$ cat src/rtl/serial_add_ctrl_pkg.sv
// Shared types for the bit-serial add/subtract controller: state encoding
// and the operand width range check.
package serial_add_ctrl_pkg;

  localparam int unsigned WIDTH_MIN = 2;
  localparam int unsigned WIDTH_MAX = 32;

  typedef enum logic [1:0] {
    IDLE = 2'd0,
    RUN  = 2'd1,
    DONE = 2'd2
  } state_e;

  function automatic bit width_ok(input int unsigned w);
    return (w >= WIDTH_MIN) && (w <= WIDTH_MAX);
  endfunction

endpackage

$ cat src/rtl/serial_add_ctrl_if.sv
// Operand/result bundle between the operand source and the serial adder.
interface serial_add_ctrl_if #(
  parameter int WIDTH = 8
);
  logic             start;
  logic             sub;
  logic             clr;
  logic [WIDTH-1:0] a;
  logic [WIDTH-1:0] b;
  logic             busy;
  logic             done;
  logic [WIDTH-1:0] sum;
  logic             cout;

  modport master (
    output start, sub, clr, a, b,
    input  busy, done, sum, cout
  );

  modport slave (
    input  start, sub, clr, a, b,
    output busy, done, sum, cout
  );
endinterface

$ cat src/rtl/serial_add_ctrl_fa_slice.sv
// Combinational 1-bit full adder from two half-adder stages; carry is the OR
// of the two stage carries.
module serial_fa_slice (
  input  logic x,
  input  logic y,
  input  logic ci,
  output logic s,
  output logic co
);
  logic p1, g1, g2;

  assign p1 = x ^ y;
  assign g1 = x & y;
  assign s  = p1 ^ ci;
  assign g2 = p1 & ci;
  assign co = g1 | g2;
endmodule

$ cat src/rtl/serial_add_ctrl.sv
// Bit-serial add/subtract controller: one shared full-adder slice walks the
// operands LSB-first, one bit per clock, then pulses done for one cycle.
module serial_add_ctrl
  import serial_add_ctrl_pkg::*;
#(
  parameter int WIDTH = 8
) (
  input  logic               clk,
  input  logic               rst_n,
  serial_add_ctrl_if.slave   bus
);

  if (!width_ok(WIDTH)) begin : g_bad_width
    $error("serial_add_ctrl: WIDTH out of range 2..32");
  end

  localparam int CW = $clog2(WIDTH);
  localparam logic [CW-1:0] CNT_LAST = CW'(WIDTH - 1);

  state_e           state_q, state_d;
  logic [WIDTH-1:0] a_sr_q, a_sr_d;
  logic [WIDTH-1:0] b_sr_q, b_sr_d;
  logic [WIDTH-1:0] sum_sr_q, sum_sr_d;
  logic [WIDTH-1:0] sum_q, sum_d;
  logic             carry_q, carry_d;
  logic             cout_q, cout_d;
  logic [CW-1:0]    cnt_q, cnt_d;
  logic             fa_s, fa_co;

  serial_fa_slice u_fa (
    .x  (a_sr_q[0]),
    .y  (b_sr_q[0]),
    .ci (carry_q),
    .s  (fa_s),
    .co (fa_co)
  );

  always_ff @(posedge clk or negedge rst_n) begin
    if (!rst_n) begin
      state_q  <= IDLE;
      a_sr_q   <= '0;
      b_sr_q   <= '0;
      sum_sr_q <= '0;
      sum_q    <= '0;
      carry_q  <= 1'b0;
      cout_q   <= 1'b0;
      cnt_q    <= '0;
    end else begin
      state_q  <= state_d;
      a_sr_q   <= a_sr_d;
      b_sr_q   <= b_sr_d;
      sum_sr_q <= sum_sr_d;
      sum_q    <= sum_d;
      carry_q  <= carry_d;
      cout_q   <= cout_d;
      cnt_q    <= cnt_d;
    end
  end

  always_comb begin
    state_d  = state_q;
    a_sr_d   = a_sr_q;
    b_sr_d   = b_sr_q;
    sum_sr_d = sum_sr_q;
    sum_d    = sum_q;
    carry_d  = carry_q;
    cout_d   = cout_q;
    cnt_d    = cnt_q;
    // clr beats both a new start and RUN completion; result regs untouched
    if (bus.clr) begin
      state_d = IDLE;
    end else begin
      unique case (state_q)
        IDLE: begin
          if (bus.start) begin
            a_sr_d  = bus.a;
            b_sr_d  = bus.sub ? ~bus.b : bus.b;
            carry_d = bus.sub;
            cnt_d   = '0;
            state_d = RUN;
          end
        end
        RUN: begin
          a_sr_d   = a_sr_q >> 1;
          b_sr_d   = b_sr_q >> 1;
          sum_sr_d = {fa_s, sum_sr_q[WIDTH-1:1]};
          carry_d  = fa_co;
          cnt_d    = cnt_q + CW'(1);
          if (cnt_q == CNT_LAST) begin
            sum_d   = {fa_s, sum_sr_q[WIDTH-1:1]};
            cout_d  = fa_co;
            cnt_d   = '0;
            state_d = DONE;
          end
        end
        DONE:    state_d = IDLE;
        default: state_d = IDLE;
      endcase
    end
  end

  assign bus.busy = (state_q != IDLE);
  assign bus.done = (state_q == DONE);
  assign bus.sum  = sum_q;
  assign bus.cout = cout_q;

endmodule
$ cat src/flat_wrapper.sv
// flat-port wrapper written by rule: the top's interface ports become plain ports
module serial_add_ctrl_flat import serial_add_ctrl_pkg::*;
#(
  parameter int WIDTH = 8
)
  (clk, rst_n, bus_start, bus_sub, bus_clr, bus_a, bus_b, bus_busy, bus_done, bus_sum, bus_cout);
  serial_add_ctrl_if #(.WIDTH(WIDTH)) bus_i ();
  input  logic clk;
  input  logic rst_n;
  input wire logic [$bits(bus_i.start)-1:0] bus_start;
  input wire logic [$bits(bus_i.sub)-1:0] bus_sub;
  input wire logic [$bits(bus_i.clr)-1:0] bus_clr;
  input wire logic [$bits(bus_i.a)-1:0] bus_a;
  input wire logic [$bits(bus_i.b)-1:0] bus_b;
  output wire logic [$bits(bus_i.busy)-1:0] bus_busy;
  output wire logic [$bits(bus_i.done)-1:0] bus_done;
  output wire logic [$bits(bus_i.sum)-1:0] bus_sum;
  output wire logic [$bits(bus_i.cout)-1:0] bus_cout;
  assign bus_i.start = bus_start;
  assign bus_i.sub = bus_sub;
  assign bus_i.clr = bus_clr;
  assign bus_i.a = bus_a;
  assign bus_i.b = bus_b;
  assign bus_busy = bus_i.busy;
  assign bus_done = bus_i.done;
  assign bus_sum = bus_i.sum;
  assign bus_cout = bus_i.cout;
  serial_add_ctrl #(.WIDTH(WIDTH)) u_core (.clk(clk), .rst_n(rst_n), .bus(bus_i));
endmodule
$ cat config.mk
export PLATFORM = ihp-sg13g2
export DESIGN_NAME = serial_add_ctrl_flat
export DESIGN_NICKNAME = d
export VERILOG_FILES = /design/src/rtl/serial_add_ctrl_pkg.sv /design/src/rtl/serial_add_ctrl_if.sv /design/src/rtl/serial_add_ctrl_fa_slice.sv /design/src/rtl/serial_add_ctrl.sv /design/src/flat_wrapper.sv
export SDC_FILE = /design/constraint.sdc
export NUM_CORES = 1
export LEC_CHECK = 0
export BUFFER_PORTS_ARGS = -buffer_cell sg13g2_buf_1
export CAP_MARGIN = 20
export CELL_PAD_IN_SITES_DETAIL_PLACEMENT = 1
export CELL_PAD_IN_SITES_GLOBAL_PLACEMENT = 1
export CORE_MARGIN = 20
export CORE_UTILIZATION = 48
export CTS_BUF_LIST = sg13g2_buf_2
export CTS_CLUSTER_SIZE = 7
export DETAILED_ROUTE_END_ITERATION = 16
export GPL_TIMING_DRIVEN = 0
export PLACE_DENSITY = 0.82
export SLEW_MARGIN = 20
export SYNTH_ARGS = -nofsm -noshare
export SYNTH_HDL_FRONTEND = slang
export SYNTH_SLANG_ARGS = --single-unit
export TNS_END_PERCENT = 5
$ cat constraint.sdc
create_clock -name clk -period 1.1 [get_ports clk]
set_input_delay 0 -clock clk [delete_from_list [all_inputs] [get_ports clk]]
set_output_delay 0 -clock clk [all_outputs]
set_load 0.02 [all_outputs]
==> qor.txt, run 1 <==
Ant. Diodes: 0
DP Area: 3620 um^2
area growth from synthesis to layout: 15.1%
clk_skew: 9.48 ps
Port-buffer cells: 30
Setup crit end kind: flop
Worst Hold Launch: bus_b[7]
via count: 1196
Root Driver: buf_2
Max Fclk: 973 MHz
total die area: 15200 um^2
number of buffers created by CTS: 9
max-slew violations: 0
slowest stage cell, crit path: dfrbpq_2
Site Rows: 21
Seq. cell area: 1860 um^2
Tmin final: 1030 ps
Worst R2R Start: u_core.state_q[1]
final setup violation count: 0
initial antenna violation count: 0
Cell Area, Synth: 3320 um^2
max-fanout violation count: 0
htree depth: 3
Static Leak: 175 nW
worst slack, placed: -241 ps
post-synthesis sequential area ratio: 56.1%
Nets: 221
Worst Path Required: 1230 ps
core area: 6550 um^2
n_taps: 0
worst reg2reg endpoint: u_core.b_sr_q[6]
Worst Hold Class: input port to flop
GRT overflow: 0
All-Layer GR Usage: 5.32%
first-pass GRT wire length: 8.79 mm
vias per inst: 5.98
CTS Buffer Depth: 2
post-synth top area share: 56.1%
Post-Route WL: 5.59 mm
detailed placer's ending HPWL: 4.26 mm
area of the multi-input gates: 1340 um^2
Final ANT Viol Nets: 0
layout filler cell count: 403
max_slew headroom: 90.2%
RSZ-0062 raised after global routing: no
Worst Setup SP: u_core.state_q[1]
Residual DRC: 0
total negative slack: 0 ps
Post-Synthesis Cells: 142
count of cell types in the netlist: 26
critical path's largest stage delay: 220 ps
Core Util, Final: 58.3%
actual slew at the worst max-slew pin: 246 ps
final instance area: 3820 um^2
Worst VDD drop: 7.76 mV
fin worst setup slack: 71.9 ps
crit path to: u_core.b_sr_q[6]
status: completed
vias in the first global route: 1363
pwr dens: 883 nW/um^2
Tcrit/Tclk final: 93.5%
Area contributors post-synth: dfrbpq_1 56%, mux2_1 21%, mux2_2 3.6%, xor2_1 3.1%, buf_4 1.3%
Starting Density: 50.7%
Iter 0 DRT Violations: 54
placer congestion estimate: 0.514
CP cell instances: or2_1 -> buf_4 -> nor2_2 -> buf_8 -> buf_4 -> mux2_1
worst reg2reg setup slack: 70 ps
CP Max Fanout: 8
Initial DRT Pass Iterations: 4
crit start category: flop
clock-pin slew on the worst setup and hold paths: 60 ps
max-cap violations: 0
Avg Inst Size Synth: 23.4 um^2
Yosys warnings: 1
CP most frequent cell: buf_4
CTS tree: built
largest net degree at the start of global routing: 9
Synth area leader: dfrbpq_1
DR WL/cell: 27.9 um
Worst-Skew Late Latency: 250 ps
flops & latches, synth: 38
fraction of layout cells with a size suffix above 1: 15.5%
Clock Sinks: 38
Synthesized Nets: 163
Die Wd: 123 um
reg2reg path depth: 6
IO Pins: 32
Die Ht: 123 um
final hold viol count: 0
Setup Crit Path Kind: flop to flop
WP data arrival: 1160 ps
stage by stage:
stage               total power [mW]  std cells  hold WS [ps]
floorplan                       2.77        142          97.0
global placement                2.89        172           185
detailed placement              2.93        183           184
CTS                             3.39        196          10.3
global route                    3.52        200          4.66
finish                          3.37        200          26.3
registers in the layout, summed over array words and instances, names as in the netlist:
name             flops
u_core.state_q       2
u_core.bus.cout      1
u_core.a_sr_q        8
u_core.sum_sr_q      7
u_core.cnt_q         3
u_core.bus.sum       8
u_core.carry_q       1
u_core.b_sr_q        8
worst min-delay path by stage:
stage | end | slack, ps | cells after the start
6_report | u_core.b_sr_q[7] | 30 | 4
5_1_grt | u_core.a_sr_q[2] | 5 | 3
4_1_cts | u_core.a_sr_q[3] | 10 | 3
3_5_place_dp | u_core.a_sr_q[7] | 180 | 3
3_3_place_gp | u_core.a_sr_q[7] | 180 | 3
2_1_floorplan | u_core.a_sr_q[0] | 100 | 0
report_power, final:
part,switching [mW],internal [mW]
combinational,0.182,0.311
sequential,0.142,2.27
clock,0.300,0.166
repair_timing:
| item | in CTS | in global routing |
|---|---|---|
| setup buffers | 1 | 0 |
| hold buffers | 1 | 4 |
| resized for setup | 5 | 3 |
| cloned | 0 | 0 |
| pin swaps | 1 | 0 |
| endpoints found under the hold margin | 1 | 5 |
| endpoints found under the setup margin | 21 | 18 |
Yosys cell counts:
cell and n:
mux2_1 39, a21oi_1 1, o21ai_1 4, xor2_1 7, buf_2 2, nor4_1 1, nand2_1 4, a21o_1 2
nand3_1 1, nor2_2 2, inv_1 7, nand2b_2 1, xnor2_1 3, mux2_2 6, and2_1 2, buf_8 1
or4_1 2, nor3_1 1, nand4_1 4, buf_4 3, dfrbpq_1 38, a221oi_1 2, or2_1 3, or2_2 1
nor2b_1 2, nor2_1 3
layer usage:
layer	track usage [%]	vias up	routed length, um
Metal1	-	646	-
Metal2	13.1	542	2970
Metal3	8.69	8	2560
Metal4	0	0	60
Metal5	0	-	0
cells by family after synthesis:
family	share of synthesized area (%)
flip-flops	56.1
AND/OR/NAND/NOR	7.92
multiplexers	24.9
XOR/XNOR	4.37
AO/OA/AOI/OAI	3.01
buffers and inverters	3.72
cells in the final DEF (no fill, tap or decap):
master / n
or4_1: 2
or2_1: 3
and2_1: 2
a221oi_1: 2
mux2_2: 6
buf_8: 1
nand4_1: 4
buf_4: 5
nor2b_1: 2
nor2_1: 3
o21ai_1: 4
nor3_1: 1
nor4_1: 1
xnor2_1: 3
inv_1: 9
nand2b_2: 1
buf_2: 14
dlygate4sd3_1: 5
buf_1: 37
xor2_1: 7
a21o_1: 2
dfrbpq_1: 37
nand3_1: 1
nor2_2: 2
or2_2: 1
mux2_1: 39
a21oi_1: 1
dfrbpq_2: 1
nand2_1: 4
worst max-delay path, delay by kind of cell (launching register included):
kind	cells	cell delay (ps)
flip-flops	1	220
multiplexers	1	170
buffers and inverters	3	310
AND/OR/NAND/NOR	2	210
final cells by class:
class / count / share of cell area (%)
plain buffers: 6 / 2.23
clock inverters: 2 / 0.285
multi-input cells: 91 / 34.9
clock buffers: 9 / 2.14
repair buffers: 47 / 10.6
flip-flops and latches: 38 / 48.8
inverters: 7 / 0.997
Note: power is estimated with default switching activity, not from simulation.
==> run 2: changes to the inputs <==
CORE_ASPECT_RATIO = 0.5   (was unset)
CORE_UTILIZATION = 35   (was 48)
PLACE_DENSITY = 0.62   (was 0.82)
==> qor.txt, run 2 (synthesis gave the netlist of run 1 again) <==
Root Driver: buf_2
WL Metal4: 15 um (-75%)
Worst Hold Class: input port to flop
initial antenna violation count: 0 (unchanged)
GRT overflow: 0 (unchanged)
most frequent cells in the layout: 39 x mux2_1, 37 x buf_1, 37 x dfrbpq_1, 13 x buf_2, 9 x inv_1
fraction of layout cells with a size suffix above 1: 16.1% (+0.58 points)
Metal3 GRT Util: 7.44% (-1.3 points)
Max Fclk: 980 MHz (+0.79%)
Nets: 220 (-0.45%)
clk_skew: 9.81 ps (+0.336 ps)
fin worst setup slack: 79.9 ps (+8.03 ps)
vias in the first global route: 1364 (+0.073%)
max-slew violations: 0 (unchanged)
max-fanout violation count: 0 (unchanged)
slowest stage cell, crit path: dfrbpq_1
vias per inst: 5.88 (-1.7%)
CP Max Fanout: 8 (unchanged)
Metal4 Resource Use GR: 0% (unchanged)
largest net degree at the start of global routing: 9 (unchanged)
DR WL/cell: 28.2 um (+0.99%)
Post-Route WL: 5.62 mm (+0.48%)
CTS Buffer Depth: 2 (unchanged)
Iter 0 DRT Violations: 26 (-52%)
Residual DRC: 0 (unchanged)
layout filler cell count: 574 (+42%)
first-pass GRT wire length: 9.22 mm (+4.9%)
Pwr Total: 3.36 mW (-0.27%)
Setup crit end kind: flop
Tcrit/Tclk final: 92.7% (-0.73 points)
Worst R2R Start: u_core.state_q[0]
Clock Sinks: 38 (unchanged)
Ant. Diodes: 0 (unchanged)
Final ANT Viol Nets: 0 (unchanged)
Initial DRT Pass Iterations: 4 (unchanged)
area of the multi-input gates: 1340 um^2 (unchanged)
commonest non-fill, non-tap cell in the layout: mux2_1
IO Pins: 32 (unchanged)
CTS tree: built
number of buffers created by CTS: 9 (unchanged)
Worst Setup SP: u_core.state_q[0]
CP cell instances: nand2b_2 -> nor3_1 -> buf_2 -> buf_4 -> mux2_1
actual slew at the worst max-slew pin: 252 ps (+6.32 ps)
Starting Density: 37.6% (-13 points)
Die Wd: 178 um (+44%)
pwr dens: 881 nW/um^2 (-0.18%)
detailed placer's ending HPWL: 4.36 mm (+2.3%)
placer congestion estimate: 0.489 (-4.7%)
status: completed
RSZ-0062 raised after global routing: no
Worst Path Required: 1230 ps (about the same)
crit start category: flop
max_slew headroom: 89.9% (-0.25 points)
WP data arrival: 1150 ps (about the same)
Most Crowded Layer GR: Metal2
Site Rows: 17 (-19%)
worst slack, placed: -222 ps (+18.7 ps)
Worst VDD drop: 3.93 mV (-49%)
Seq. cell area: 1860 um^2 (unchanged)
Setup Crit Path Kind: flop to flop
Metal3 wire len: 2.69 mm (+5.0%)
final hold viol count: 0 (unchanged)
area growth from synthesis to layout: 15.0% (about the same)
Worst Hold Launch: bus_b[7]
clock-pin slew on the worst setup and hold paths: 60 ps (about the same)
Worst-Skew Late Latency: 250 ps (about the same)
final setup violation count: 0 (unchanged)
core area: 8820 um^2 (+35%)
htree depth: 3 (unchanged)
Die Ht: 109 um (-12%)
Port-buffer cells: 30 (unchanged)
n_taps: 0 (unchanged)
max-cap violations: 0 (unchanged)
via count: 1170 (-2.2%)
critical path's largest stage delay: 270 ps (+50 ps)
Core Util, Final: 43.3% (-15 points)
GRT Metal2 Usage: 10.1% (-3.1 points)
Static Leak: 319 nW (+82%)
Tmin final: 1020 ps (-8.03 ps)
Metal2 wire length: 2.91 mm (-1.9%)
All-Layer GR Usage: 4.31% (-1.0 points)
total die area: 19400 um^2 (+28%)
run 2: cell types whose count changed in the layout (fill, tap and decap cells not counted):
| cell | delta |
|---|---|
| buf_2 | -1 |
| buf_8 | +1 |
| dlygate4sd3_1 | -2 |
| buf_4 | +1 |
run 2: through the flow:
step | TNS [ps] | hold slack [ps] | cells | area [um^2]
after global routing | 0 | 0.597 | 199 | 3820
after CTS | 0 | 14.3 | 197 | 3760
after global placement | -3270 | 200 | 172 | 3540
after floorplan | 0 | 97.0 | 142 | 3320
after detailed placement | -3110 | 205 | 183 | 3620
final | 0 | 29.1 | 199 | 3820
run 2: timing repair:
item / in CTS / in global routing
resized for setup: 4 / 5
setup buffers: 2 / 0
pin swaps: 2 / 0
hold buffers: 1 / 2
endpoints found under the setup margin: 29 / 28
endpoints found under the hold margin: 1 / 2
run 2: final timing paths:
| path | slack, ps | depth (start not counted) | endpoint |
|---|---|---|---|
| worst min-delay path | 30 | 4 | u_core.b_sr_q[7] |
| worst max register to register | 80 | 5 | u_core.bus.sum[5] |
| max in group asynchronous | 660 | 3 | u_core.b_sr_q[2] |
| worst max-delay path | 80 | 5 | u_core.bus.sum[5] |
| worst min register to register | 320 | 2 | u_core.a_sr_q[7] |
| min in group asynchronous | 160 | 2 | u_core.a_sr_q[0] |
run 2: metal layers:
layer / vias to the layer above / part of all wire, %
Metal2: 526 / 52
Metal3: 3 / 48
Metal5: - / 0
Metal4: 0 / 0.27
Metal1: 641 / -
run 2: power by group:
group | switching, mW | total [mW] | internal, mW
clock | 0.300 | 0.466 | 0.166
sequential | 0.138 | 2.41 | 2.27
combinational | 0.175 | 0.487 | 0.312
run 2: area by class of cell:
cell class	instances	share of cell area (%)
Clock buffer	9	2.14
Inverter	7	0.998
Timing Repair Buffer	46	10.6
Buffer	6	2.23
Sequential cell	38	48.8
Clock inverter	2	0.285
Multi-Input combinational cell	91	35.0
run 2: worst max-delay path: cells and delay by family, from the launching register on:
kind / cells / cell delay, ps
DFF: 1 / 270
buffers and inverters: 2 / 250
and+or+nand+nor: 2 / 220
muxes: 1 / 160
